--- config.mk ---
export PLATFORM = asap7
export DESIGN_NAME = up_down_counter_mod
export DESIGN_NICKNAME = d
export VERILOG_FILES = /design/src/rtl/up_down_counter_pkg.sv /design/src/rtl/udc_next_value.sv /design/src/rtl/up_down_counter_mod.sv
export SDC_FILE = /design/constraint.sdc
export NUM_CORES = 1
export LEC_CHECK = 0
export BUFFER_PORTS_ARGS = -buffer_cell BUFx2_ASAP7_75t_R
export CAP_MARGIN = 20
export CELL_PAD_IN_SITES_DETAIL_PLACEMENT = 1
export CELL_PAD_IN_SITES_GLOBAL_PLACEMENT = 1
export CORE_ASPECT_RATIO = 0.9
export CORE_MARGIN = 1
export CORE_UTILIZATION = 49
export CORNER = BC
export CTS_CLUSTER_SIZE = 16
export DETAILED_ROUTE_END_ITERATION = 6
export GPL_TIMING_DRIVEN = 0
export PLACE_DENSITY = 0.95
export RECOVER_POWER = 50
export SETUP_SLACK_MARGIN = 2.0
export SLEW_MARGIN = 0
export SYNTH_ARGS = -nofsm -noshare
export SYNTH_HDL_FRONTEND = slang
export SYNTH_SLANG_ARGS = --single-unit
--- constraint.sdc ---
# times in ps, capacitances in fF
create_clock -name clk -period 1025 [get_ports clk]
set_input_delay 0 -clock clk [delete_from_list [all_inputs] [get_ports clk]]
set_output_delay 0 -clock clk [all_outputs]
set_load 1 [all_outputs]
--- src/rtl/up_down_counter_pkg.sv ---
// ============================================================================
// Module  : up_down_counter_pkg
// Purpose : Shared encodings for the modulo up/down counter: the sat_mode
//           and up_down control bit meanings.
// Ports   : none (package)
// Rev     : 1.0  initial release
// ============================================================================
`default_nettype none

package up_down_counter_pkg;

  // sat_mode encodings
  localparam logic MODE_WRAP = 1'b0;
  localparam logic MODE_SAT  = 1'b1;

  // up_down encodings
  localparam logic DIR_UP    = 1'b0;
  localparam logic DIR_DOWN  = 1'b1;

endpackage : up_down_counter_pkg

`default_nettype wire

--- src/rtl/udc_next_value.sv ---
// ============================================================================
// Module  : udc_next_value
// Purpose : Combinational next-count calculator for one enabled count step,
//           including wrap/saturate handling and overflow/underflow events.
// Ports   : counter   in  WIDTH  current registered count
//           limit     in  WIDTH  inclusive maximum count
//           up_down   in  1      DIR_UP / DIR_DOWN
//           sat_mode  in  1      MODE_WRAP / MODE_SAT
//           next      out WIDTH  count after one enabled step
//           wrap      out 1      step wrapped in either direction
//           ovf_evt   out 1      up-wrap or up-clamp happened
//           unf_evt   out 1      down-wrap or down-clamp happened
// Rev     : 1.0  initial release
// ============================================================================
`default_nettype none

module udc_next_value
  import up_down_counter_pkg::*;
#(
  parameter int          WIDTH = 8,
  parameter int unsigned STEP  = 1
) (
  input  logic [WIDTH-1:0] counter,
  input  logic [WIDTH-1:0] limit,
  input  logic             up_down,
  input  logic             sat_mode,
  output logic [WIDTH-1:0] next,
  output logic             wrap,
  output logic             ovf_evt,
  output logic             unf_evt
);

  localparam logic [WIDTH:0]   STEP_X = (WIDTH+1)'(STEP);
  localparam logic [WIDTH-1:0] STEP_N = WIDTH'(STEP);

  logic [WIDTH:0]   sum_x;
  logic [WIDTH-1:0] up_wrap_val;
  logic [WIDTH-1:0] dn_wrap_val;

  // Sum is formed one bit wider so overflow past 2**WIDTH-1 is never lost.
  assign sum_x = {1'b0, counter} + STEP_X;

  // Wrapped results always land in 0..limit, so the low WIDTH bits of the
  // modular arithmetic are exact.
  assign up_wrap_val = sum_x[WIDTH-1:0] - limit - WIDTH'(1);
  assign dn_wrap_val = counter - STEP_N + limit + WIDTH'(1);

  always_comb begin
    next    = counter;
    wrap    = 1'b0;
    ovf_evt = 1'b0;
    unf_evt = 1'b0;
    if (up_down == DIR_UP) begin
      if (counter > limit) begin
        // Limit was lowered below the count: treat as an overflow.
        ovf_evt = 1'b1;
        if (sat_mode == MODE_SAT) begin
          next = limit;
        end else begin
          next = '0;
          wrap = 1'b1;
        end
      end else if (sum_x <= {1'b0, limit}) begin
        next = sum_x[WIDTH-1:0];
      end else begin
        ovf_evt = 1'b1;
        if (sat_mode == MODE_SAT) begin
          next = limit;
        end else begin
          next = up_wrap_val;
          wrap = 1'b1;
        end
      end
    end else begin
      if (counter > limit) begin
        // Out-of-range count moving down re-enters at the top, silently.
        next = limit;
      end else if ({1'b0, counter} >= STEP_X) begin
        next = counter - STEP_N;
      end else begin
        unf_evt = 1'b1;
        if (sat_mode == MODE_SAT) begin
          next = '0;
        end else begin
          next = dn_wrap_val;
          wrap = 1'b1;
        end
      end
    end
  end

endmodule : udc_next_value

`default_nettype wire

--- src/rtl/up_down_counter_mod.sv ---
// ============================================================================
// Module  : up_down_counter_mod
// Purpose : Parametrised modulo up/down counter with runtime limit, fixed
//           step, wrap/saturate mode, sync clear/load, terminal flags, a wrap
//           pulse and sticky overflow/underflow flags.
// Ports   : clk, reset_n (async active-low)
//           clear, load, load_value, enable, up_down, sat_mode, limit,
//           flag_clr                                   -- control inputs
//           counter, wrap_pulse, sticky_ovf, sticky_unf -- registered outputs
//           at_max, at_zero, cfg_err                   -- combinational outputs
// Rev     : 1.0  initial release
// ============================================================================
`default_nettype none

module up_down_counter_mod
  import up_down_counter_pkg::*;
#(
  parameter int          WIDTH = 8,
  parameter int unsigned STEP  = 1
) (
  input  logic             clk,
  input  logic             reset_n,
  input  logic             clear,
  input  logic             load,
  input  logic [WIDTH-1:0] load_value,
  input  logic             enable,
  input  logic             up_down,
  input  logic             sat_mode,
  input  logic [WIDTH-1:0] limit,
  input  logic             flag_clr,
  output logic [WIDTH-1:0] counter,
  output logic             at_max,
  output logic             at_zero,
  output logic             wrap_pulse,
  output logic             sticky_ovf,
  output logic             sticky_unf,
  output logic             cfg_err
);

  localparam logic [WIDTH:0] STEP_X = (WIDTH+1)'(STEP);

  logic [WIDTH-1:0] count_q, count_d;
  logic             wrap_q, wrap_d;
  logic             ovf_q, ovf_d;
  logic             unf_q, unf_d;

  logic [WIDTH-1:0] nv_next;
  logic             nv_wrap, nv_ovf, nv_unf;
  logic             ovf_set, unf_set;

  udc_next_value #(
    .WIDTH (WIDTH),
    .STEP  (STEP)
  ) u_next (
    .counter  (count_q),
    .limit    (limit),
    .up_down  (up_down),
    .sat_mode (sat_mode),
    .next     (nv_next),
    .wrap     (nv_wrap),
    .ovf_evt  (nv_ovf),
    .unf_evt  (nv_unf)
  );

  assign cfg_err = ({1'b0, limit} < STEP_X);

  always_comb begin
    count_d = count_q;
    wrap_d  = 1'b0;
    ovf_set = 1'b0;
    unf_set = 1'b0;
    if (clear) begin
      count_d = '0;
    end else if (load) begin
      count_d = (load_value > limit) ? limit : load_value;
    end else if (enable && !cfg_err) begin
      count_d = nv_next;
      wrap_d  = nv_wrap;
      ovf_set = nv_ovf;
      unf_set = nv_unf;
    end
    // A new event in the same cycle as flag_clr keeps the flag set.
    ovf_d = ovf_set | (ovf_q & ~flag_clr);
    unf_d = unf_set | (unf_q & ~flag_clr);
  end

  always_ff @(posedge clk or negedge reset_n) begin
    if (!reset_n) begin
      count_q <= '0;
      wrap_q  <= 1'b0;
      ovf_q   <= 1'b0;
      unf_q   <= 1'b0;
    end else begin
      count_q <= count_d;
      wrap_q  <= wrap_d;
      ovf_q   <= ovf_d;
      unf_q   <= unf_d;
    end
  end

  assign counter    = count_q;
  assign wrap_pulse = wrap_q;
  assign sticky_ovf = ovf_q;
  assign sticky_unf = unf_q;
  assign at_max     = (count_q == limit);
  assign at_zero    = (count_q == '0);

endmodule : up_down_counter_mod

`default_nettype wire

==> metrics, run 1 <==
Worst Path Required=1044 ps; initial DRC count=76; Worst Path Buf+Inv=3; CP top delay family=simple AND/OR/NAND/NOR gates; fin nets=384; CTS clk-pin slew, worst paths=18 ps; share of layout cells above drive strength 1=42.5%; peak supply drop=0.664 mV; RSZ-0062 raised after global routing=no; dpl hpwl=765 um; mean number of vias per cell=7.51; worst skew pair latency=31 ps; Async SR Flop Fraction=100%; largest net degree at the start of global routing=12; first-pass GRT wire length=1480 um; Post-CTS Setup Bufs=0; H-tree depth=1; ant diodes=0; CTS root buf=BUFx2; Final Hold Fails=0; die area=108 sq um; # setup viols final=0; total power=0.139 mW; top_reg_cell synth=DFFASRHQNx1; most frequent cells in the layout=BUFx2 (62), INVx1 (32), AO21x1 (31); clock tree sinks=11; WS Path Type=reg2reg; GRT Residual Overflow=0; fmax=2620 MHz; Worst Hold Class=in2async; Synth area leader=DFFASRHQNx1; Port-buffer cells=34; WL/cell=2.26 um; core box area=68.9 sq um; Worst setup SP type=flop; GP Congestion=0.605; warnings from Yosys=1; Syn Inst Count=301; fin area=39.8 sq um; Die H=9.97 um; Starting Density=50.2%; I/O pins=38; slowest stage delay, CP=59 ps; CTS tree=done; vias in the first global route=2,977; Final period util=37.2%; via count=3,103; #FFs+latches synth=11; drt total wl=935 um; post-synthesis cell area=34.6 sq um; leakage=24.2 nW; pwr/cell area=3490 mW/mm^2; top cells by area, synth=DFFASRHQNx1 (12%), AO21x1 (7.8%), XNOR2x2 (7.4%); final slew viol count=0; TritonCTS buffer count=3; die width=10.9 um; worst slew pin tran=84.9 ps; Total GRT Usage=10.6%; commonest non-fill, non-tap cell in the layout=BUFx2; status=finished clean; critical path's slowest cell=DFFASRHQNx1; placed instance area=39.2 sq um; CP Capture Type=flop; clk_skew=2.41 ps; synthesis-to-layout area growth=15.1%; # Max-Cap Violations=0; syn avg cell area=0.115 sq um; post-synthesis sequential area ratio=12.0%; Util after Layout=57.8%; Max FO, Critical Path=10; max_slew headroom=73.5%; Pre-antenna DRT Iters=4; DRC errors left=0; Bufs on Longest Clock Path=2; row count=29; ANT nets after route=0; # fillers=557; CP arrival=400 ps; Synth top area share=12.0%; Synth cell types=41; critical-path cell list=BUFx2, NOR2x1, XNOR2x2, FAx1, INVx1, FAx1, INVx1, AO21x1, AND3x1, OR4x1, AO21x1, AND3x1, NOR2x1, AO221x1, AO32x1; reg2reg setup slack=643 ps; Final TNS setup=0 ps; crit path time final=382 ps
[report_power, final]
| group | total (mW) | internal (mW) | switching (mW) |
|---|---|---|---|
| combinational | 0.112 | 0.0574 | 0.0543 |
| clock | 0.0113 | 0.00518 | 0.00616 |
| sequential | 0.0160 | 0.0143 | 0.00170 |
| total | 0.139 | 0.0769 | 0.0621 |
[synth_stat cells (3+ instances only)]
cell type    instances
OA211x2              7
OA22x2               4
OR4x1                5
AND2x2              16
XOR2x2              11
BUFx6f               4
AND5x1               3
OR2x2                7
AO221x1             10
OR3x1               14
NOR3x1               4
AND4x1               6
OAI21x1              8
NOR2x1               8
AO32x1               6
XNOR2x2             16
INVx1               32
BUFx2               16
AO21x1              31
NAND2x1             15
AO22x1               4
AND3x1              21
OA21x2              12
DFFASRHQNx1         11
AOI22x1              3
FAx1                 4
MAJx2                5
[cell families after synthesis]
kind of cell	count (synthesis)	share of synthesized area, %
AOI/OAI and AO/OA	93	31.3
xor gates and xnor gates	28	13.0
adders and majority gates	9	4.25
buffers and inverters	54	9.77
DFF	11	12.0
other	1	0.126
and+or+nand+nor	105	29.4
[layout make-up]
type                    instances  area (sq um)  area share [%]
plain buffers                  22          1.87            4.69
tie cells                      11         0.481            1.21
repair buffers                 40          2.92            7.32
inverters                      32          1.40            3.51
clock buffers                   4         0.292           0.732
flip-flops and latches         11          4.17            10.5
multi-input cells             235          27.0            67.8
well taps                      58          1.69            4.25
[final timing paths]
kind / to / cells after the start / from
min in group clk: counter[1] / 5 / load_value[1]
worst max-delay path: counter[6] / 15 / counter[0]
worst min-delay path: counter[4] / 4 / reset_n
worst min register to register: sticky_ovf / 2 / sticky_ovf
worst max register to register: counter[6] / 15 / counter[0]
max in group asynchronous: counter[2] / 4 / reset_n
[worst register-to-register path: stages, from the launching register on]
cell and delay (ps):
DFFASRHQNx1 59, BUFx2 32, NOR2x1 17, XNOR2x2 32, FAx1 19, INVx1 17
FAx1 27, INVx1 21, AO21x1 19, AND3x1 12, OR4x1 37, AO21x1 21
AND3x1 14, NOR2x1 8, AO221x1 17, AO32x1 18
[metal layers]
metal  GRT usage, %  wire length, um
M3             23.0              477
M5             1.49               15
M4             2.48              119
M2             23.8              322
M6                0                0
M7                0                0
[through the flow]
stage,setup WS [ps],instances,hold slack (ps)
2_1_floorplan,676,311,-16.9
6_report,643,413,2.47
3_5_place_dp,647,403,4.17
3_3_place_gp,652,403,4.45
5_1_grt,630,413,3.02
4_1_cts,645,413,2.13
[flip-flops by register name, indices dropped and copies added, names as in the netlist]
register / flops
wrap_pulse: 1
sticky_unf: 1
counter: 8
sticky_ovf: 1
[timing repair]
action / in CTS / in global routing
hold buffers: 6 / 0
hold endpoints to repair: 15 / 0
resized for setup: 0 / 0
(Power assumes the default switching activity.)
==> run 2: changes to the inputs <==
- ABC_AREA: not set -> 1
- CORE_UTILIZATION: 49 -> 46
- PLACE_DENSITY: 0.95 -> 0.92
- clock period: 1025 -> 371 ps (I/O delays scaled with it)
==> run 2 against run 1 <==
  * Hold slack worse by 2.6 ps
  * Via count up 11%
  * Sequential share of layout area down 1.4 points
  * Clock power rose to 4.3 times the previous value
  * Clock skew down 0.33 ps
  * The flow now finishes with violations (hold timing)
  * Die area up 18%
  * Register-to-register slack worse by 630 ps
==> metrics, run 2 <==
placed instance area=44.3 sq um; Total GRT Usage=10.8%; WHS=-0.109 ps; M4 wire len=102 um; leakage=27.2 nW; Worst Path Required=393 ps; top cells by area, synth=NAND2x1 (13%), OAI21x1 (13%), DFFASRHQNx1 (10%); Synth top area share=13.0%; worst slew pin tran=73.0 ps; Final TNS setup=0 ps; fin nets=468; Bufs on Longest Clock Path=2; commonest non-fill, non-tap cell in the layout=BUFx2; max_slew headroom=77.2%; Die H=10.8 um; Multi-input gate area=31.1 sq um; GP Congestion=0.571; Worst Hold Class=in2reg; row count=32; CP Capture Type=flop; Synth area leader=NAND2x1; Worst setup SP type=flop; ant diodes=0; WL/cell=2.20 um; fin area=46.1 sq um; I/O pins=38; first-pass GRT wire length=1710 um; ANT nets after route=0; Placed Cells=480; Final period util=95.8%; failing checks=hold timing; Finished Layout Cells=503; synthesis-to-layout area growth=15.9%; status=finished with violations; TritonCTS buffer count=3; Port-buffer cells=31; Starting Density=47.1%; Max FO, Critical Path=10; crit path time final=355 ps; post-synthesis sequential area ratio=10.5%; post-synthesis cell area=39.8 sq um; core box area=84.4 sq um; RSZ-0062 raised after global routing=no; most frequent cell after synthesis=NAND2x1; drt total wl=1110 um; fmax=2810 MHz; critical-path cell list=XOR2x2, AND3x1, AOI21x1, FAx1, NOR2x1, INVx1, NAND2x1, AOI21x1, NAND2x1, AOI21x1, AOI21x1, BUFx6f, AND3x1, NOR2x1, AOI21x1, OAI21x1, BUFx2; GRT Residual Overflow=0; share of layout cells above drive strength 1=31.4%; initial DRC count=46; warnings from Yosys=1; largest net degree at the start of global routing=12; die width=11.8 um; # Max-Cap Violations=0; cell mode on critical path=AOI21x1; vias in the first global route=3,382; # fillers=686; M3 wire length=585 um; peak supply drop=2.03 mV; Final Hold Fails=1; M2 Routed Length=387 um; CP arrival=377 ps; dpl hpwl=825 um; top_reg_cell synth=DFFASRHQNx1; final slew viol count=0; via count=3,438; clock tree sinks=11; max reg flops=8; die area=128 sq um; Commonest cells post-synth=NAND2x1 (59), INVx1 (53), OAI21x1 (43), NOR2x1 (38), AOI21x1 (30); WS Path Type=reg2reg; DRC errors left=0; pwr/cell area=8820 mW/mm^2; CTS clk-pin slew, worst paths=20 ps; worst skew pair latency=32 ps; Syn Inst Count=375; register area=4.17 sq um; Pre-antenna DRT Iters=3; critical path's slowest cell=DFFASRHQNx1; Util after Layout=54.6%; H-tree depth=1; slowest stage delay, CP=63 ps; most frequent cells in the layout=BUFx2 (62), NAND2x1 (59), INVx1 (53); clk_skew=2.08 ps; Async SR Flop Fraction=100%; CTS tree=done; CTS root buf=BUFx2; syn avg cell area=0.106 sq um; Synth cell types=38; mean number of vias per cell=6.83; # setup viols final=0; #FFs+latches synth=11
run 2: cell count changes in the layout (fill, tap and decap cells not counted), moves of 14 or more:
cell and delta:
AOI21x1 +29, OR3x1 -14, NOR2x1 +30, NAND2x1 +44, INVx1 +21, OAI21x1 +35
run 2: worst paths after layout:
path / start / to / slack [ps] / depth (start not counted)
worst max-delay path: counter[1] / counter[2] / 16 / 17
worst min-delay path: load_value[0] / counter[0] / -0.1 / 4
worst max register to register: counter[1] / counter[2] / 16 / 17
worst min register to register: sticky_unf / sticky_unf / 40 / 1
max in group asynchronous: reset_n / counter[6] / 356 / 4
min in group asynchronous: reset_n / counter[3] / 4 / 4
run 2: what timing repair did:
| action | CTS | global route |
|---|---|---|
| endpoints found under the setup margin | 0 | 1 |
| setup buffers | 0 | 4 |
| gates resized for setup | 0 | 0 |
| hold endpoints to repair | 21 | 2 |
| hold buffers | 13 | 2 |
run 2: area by class of cell:
cell class / count / area share (%)
well taps: 64 / 4.05
clock buffers: 4 / 0.980
inverters: 60 / 5.98
plain buffers: 19 / 3.48
repair buffers: 50 / 8.03
multi-input cells: 284 / 67.4
tie cells: 11 / 1.04
flip-flops and latches: 11 / 9.04
run 2: cell families after synthesis:
| logic type | Yosys count | share of synthesized area (%) |
|---|---|---|
| compound gates | 108 | 30.8 |
| xor+xnor | 25 | 10.1 |
| fa+ha+maj | 6 | 2.71 |
| buf+inv | 79 | 11.3 |
| flops | 11 | 10.5 |
| other cells | 1 | 0.110 |
| simple gates | 145 | 34.5 |
run 2: through the flow:
stage               worst slack [ps]  power (mW)
floorplan                       54.7       0.309
CTS                             15.3       0.399
finish                          15.5       0.407
global placement                28.8       0.343
global route                    5.94       0.421
detailed placement              26.3       0.348
run 2: worst max-delay path: cells and delay by family (launching register included):
kind                       cells  cell delay [ps]
DFF                            1               63
and+or+nand+nor                6               81
adders and majority gates      1               31
xor gates and xnor gates       1               34
AOI/OAI and AO/OA              6               82
buffers and inverters          3               47
run 2: per-layer routing:
| layer | share of wire [%] | GRT usage (%) |
|---|---|---|
| M7 | 0 | 0 |
| M2 | 35 | 23.3 |
| M6 | 0 | 0 |
| M5 | 2.6 | 2.15 |
| M3 | 53 | 23.9 |
| M4 | 9.2 | 2.10 |
run 2: power by group:
part | internal (mW) | switching [mW] | leakage, nW
clock | 0.0290 | 0.0193 | 0.359
combinational | 0.129 | 0.188 | 25.7
sequential | 0.0367 | 0.00488 | 1.18
==> run 3: changes to the inputs <==
- HOLD_SLACK_MARGIN: not set -> 3.0
==> run 3 against run 2 <==
  * Critical path depth unchanged
  * Cell count up 0.80%
  * Sequential power about the same
  * Global-route usage down 0.38 points
  * Worst setup slack worse by 3.5 ps
  * Largest power group unchanged
  * The run now ends clean
==> metrics, run 3 (same netlist as run 2, synthesis figures left out) <==
status=finished clean; CP arrival=380 ps; pwr/cell area=8800 mW/mm^2; drt total wl=1100 um; reg2reg setup slack=12 ps; worst skew pair latency=32 ps; R2R Path Start=counter[1]; # Max-Cap Violations=0; Worst setup SP type=flop; share of layout cells above drive strength 1=32.1%; worst reg2reg path depth=17; via count=3,499; fin area=46.4 sq um; synthesis-to-layout area growth=16.7%; clk_skew=2.02 ps; post_cts resized=0; # setup viols final=0; Worst Path Required=392 ps; fin nets=472; total power=0.409 mW; H-tree depth=1; CP Capture Type=flop; die area=128 sq um; WL/cell=2.17 um; mean number of vias per cell=6.90; max_slew headroom=77.1%; M2 Routed Length=389 um; Total GRT Usage=10.4%; M4 wire len=100 um; dpl hpwl=825 um; commonest non-fill, non-tap cell in the layout=BUFx2; GRT Residual Overflow=0; Port-buffer cells=31; Starting Density=47.1%; # fillers=680; final slew viol count=0; Pre-antenna DRT Iters=2; CTS root buf=BUFx2; Final period util=96.8%; row count=32; leakage=27.5 nW; RSZ-0062 raised after global routing=no; DRC errors left=0; core box area=84.4 sq um; Final Hold Fails=0; WS Path Type=reg2reg; Die H=10.8 um; placed instance area=44.3 sq um; worst slew pin tran=73.4 ps; CTS clk-pin slew, worst paths=19 ps; Reg2Reg Capture Point=counter[2]; Worst Hold Class=in2async; initial DRC count=51; max reg flops=8; die width=11.8 um; peak supply drop=2.12 mV; Max FO, Critical Path=10; CTS tree=done; Final TNS setup=0 ps; largest net degree at the start of global routing=12; clock tree sinks=11; I/O pins=38; first-pass GRT wire length=1680 um; Bufs on Longest Clock Path=2; TritonCTS buffer count=3; most frequent cells in the layout=BUFx2 (65), NAND2x1 (59), INVx1 (53); ant diodes=0; M3 wire length=583 um; fmax=2790 MHz; vias in the first global route=3,410; GP Congestion=0.571; ANT nets after route=0; crit path time final=359 ps
-- run 3: area by class of cell --
cell class                 instances  area, sq um  share of cell area, %
multi-input combinational        284         31.1                   67.0
tap                               64         1.87                   4.02
clock buffer                       4        0.452                  0.974
buffer                            19         1.60                   3.45
timing repair buffer              54         4.01                   8.64
inverter                          60         2.76                   5.94
sequential                        11         4.17                   8.98
tie                               11        0.481                   1.04
-- run 3: critical path, cell delays in order, from the launching register on --
cell	delay, ps
DFFASRHQNx1	64
XOR2x2	34
AND3x1	20
AOI21x1	11
FAx1	31
NOR2x1	16
INVx1	10
NAND2x1	9
AOI21x1	18
NAND2x1	13
AOI21x1	18
AOI21x1	18
BUFx6f	23
AND3x1	15
NOR2x1	9
AOI21x1	9
OAI21x1	9
BUFx2	14
-- run 3: how the worst max path moves through the flow --
stage / endpoint / slack (ps) / startpoint / cells after the start
2_1_floorplan: counter[3] / 55 / counter[1] / 16
3_3_place_gp: counter[3] / 29 / counter[1] / 16
3_5_place_dp: counter[3] / 26 / counter[1] / 16
4_1_cts: counter[2] / 15 / counter[1] / 17
5_1_grt: counter[2] / 4 / counter[1] / 17
6_report: counter[2] / 12 / counter[1] / 17
-- run 3: timing repair --
action,4_1_cts,5_1_grt
hold endpoints to repair,21,0
setup endpoints to repair,0,1
setup buffers,0,5
hold buffers,18,0
-- run 3: metrics by stage --
| stage | hold slack, ps | utilization, % | instances | worst slack (ps) |
|---|---|---|---|---|
| after floorplan | -16.9 | - | 385 | 54.7 |
| after global placement | 4.53 | 52.5 | 480 | 28.8 |
| after detailed placement | 4.41 | 52.5 | 480 | 26.3 |
| after CTS | 3.40 | 54.6 | 502 | 15.3 |
| after global routing | 5.09 | 55.0 | 507 | 3.98 |
| final | 3.79 | 55.0 | 507 | 12.0 |
-- run 3: where the power goes --
part           switching [mW]  internal, mW
clock network          0.0190        0.0290
logic                   0.189         0.131
registers             0.00488        0.0367
-- run 3: layer usage --
layer  vias up  share of wire, %  track usage (%)
M1        1314                 -                -
M5           0               2.3             1.68
M3         238                53             23.0
M7           -                 0                0
M6           0                 0                0
M2        1916                35             23.2
M4          31               9.1             1.66
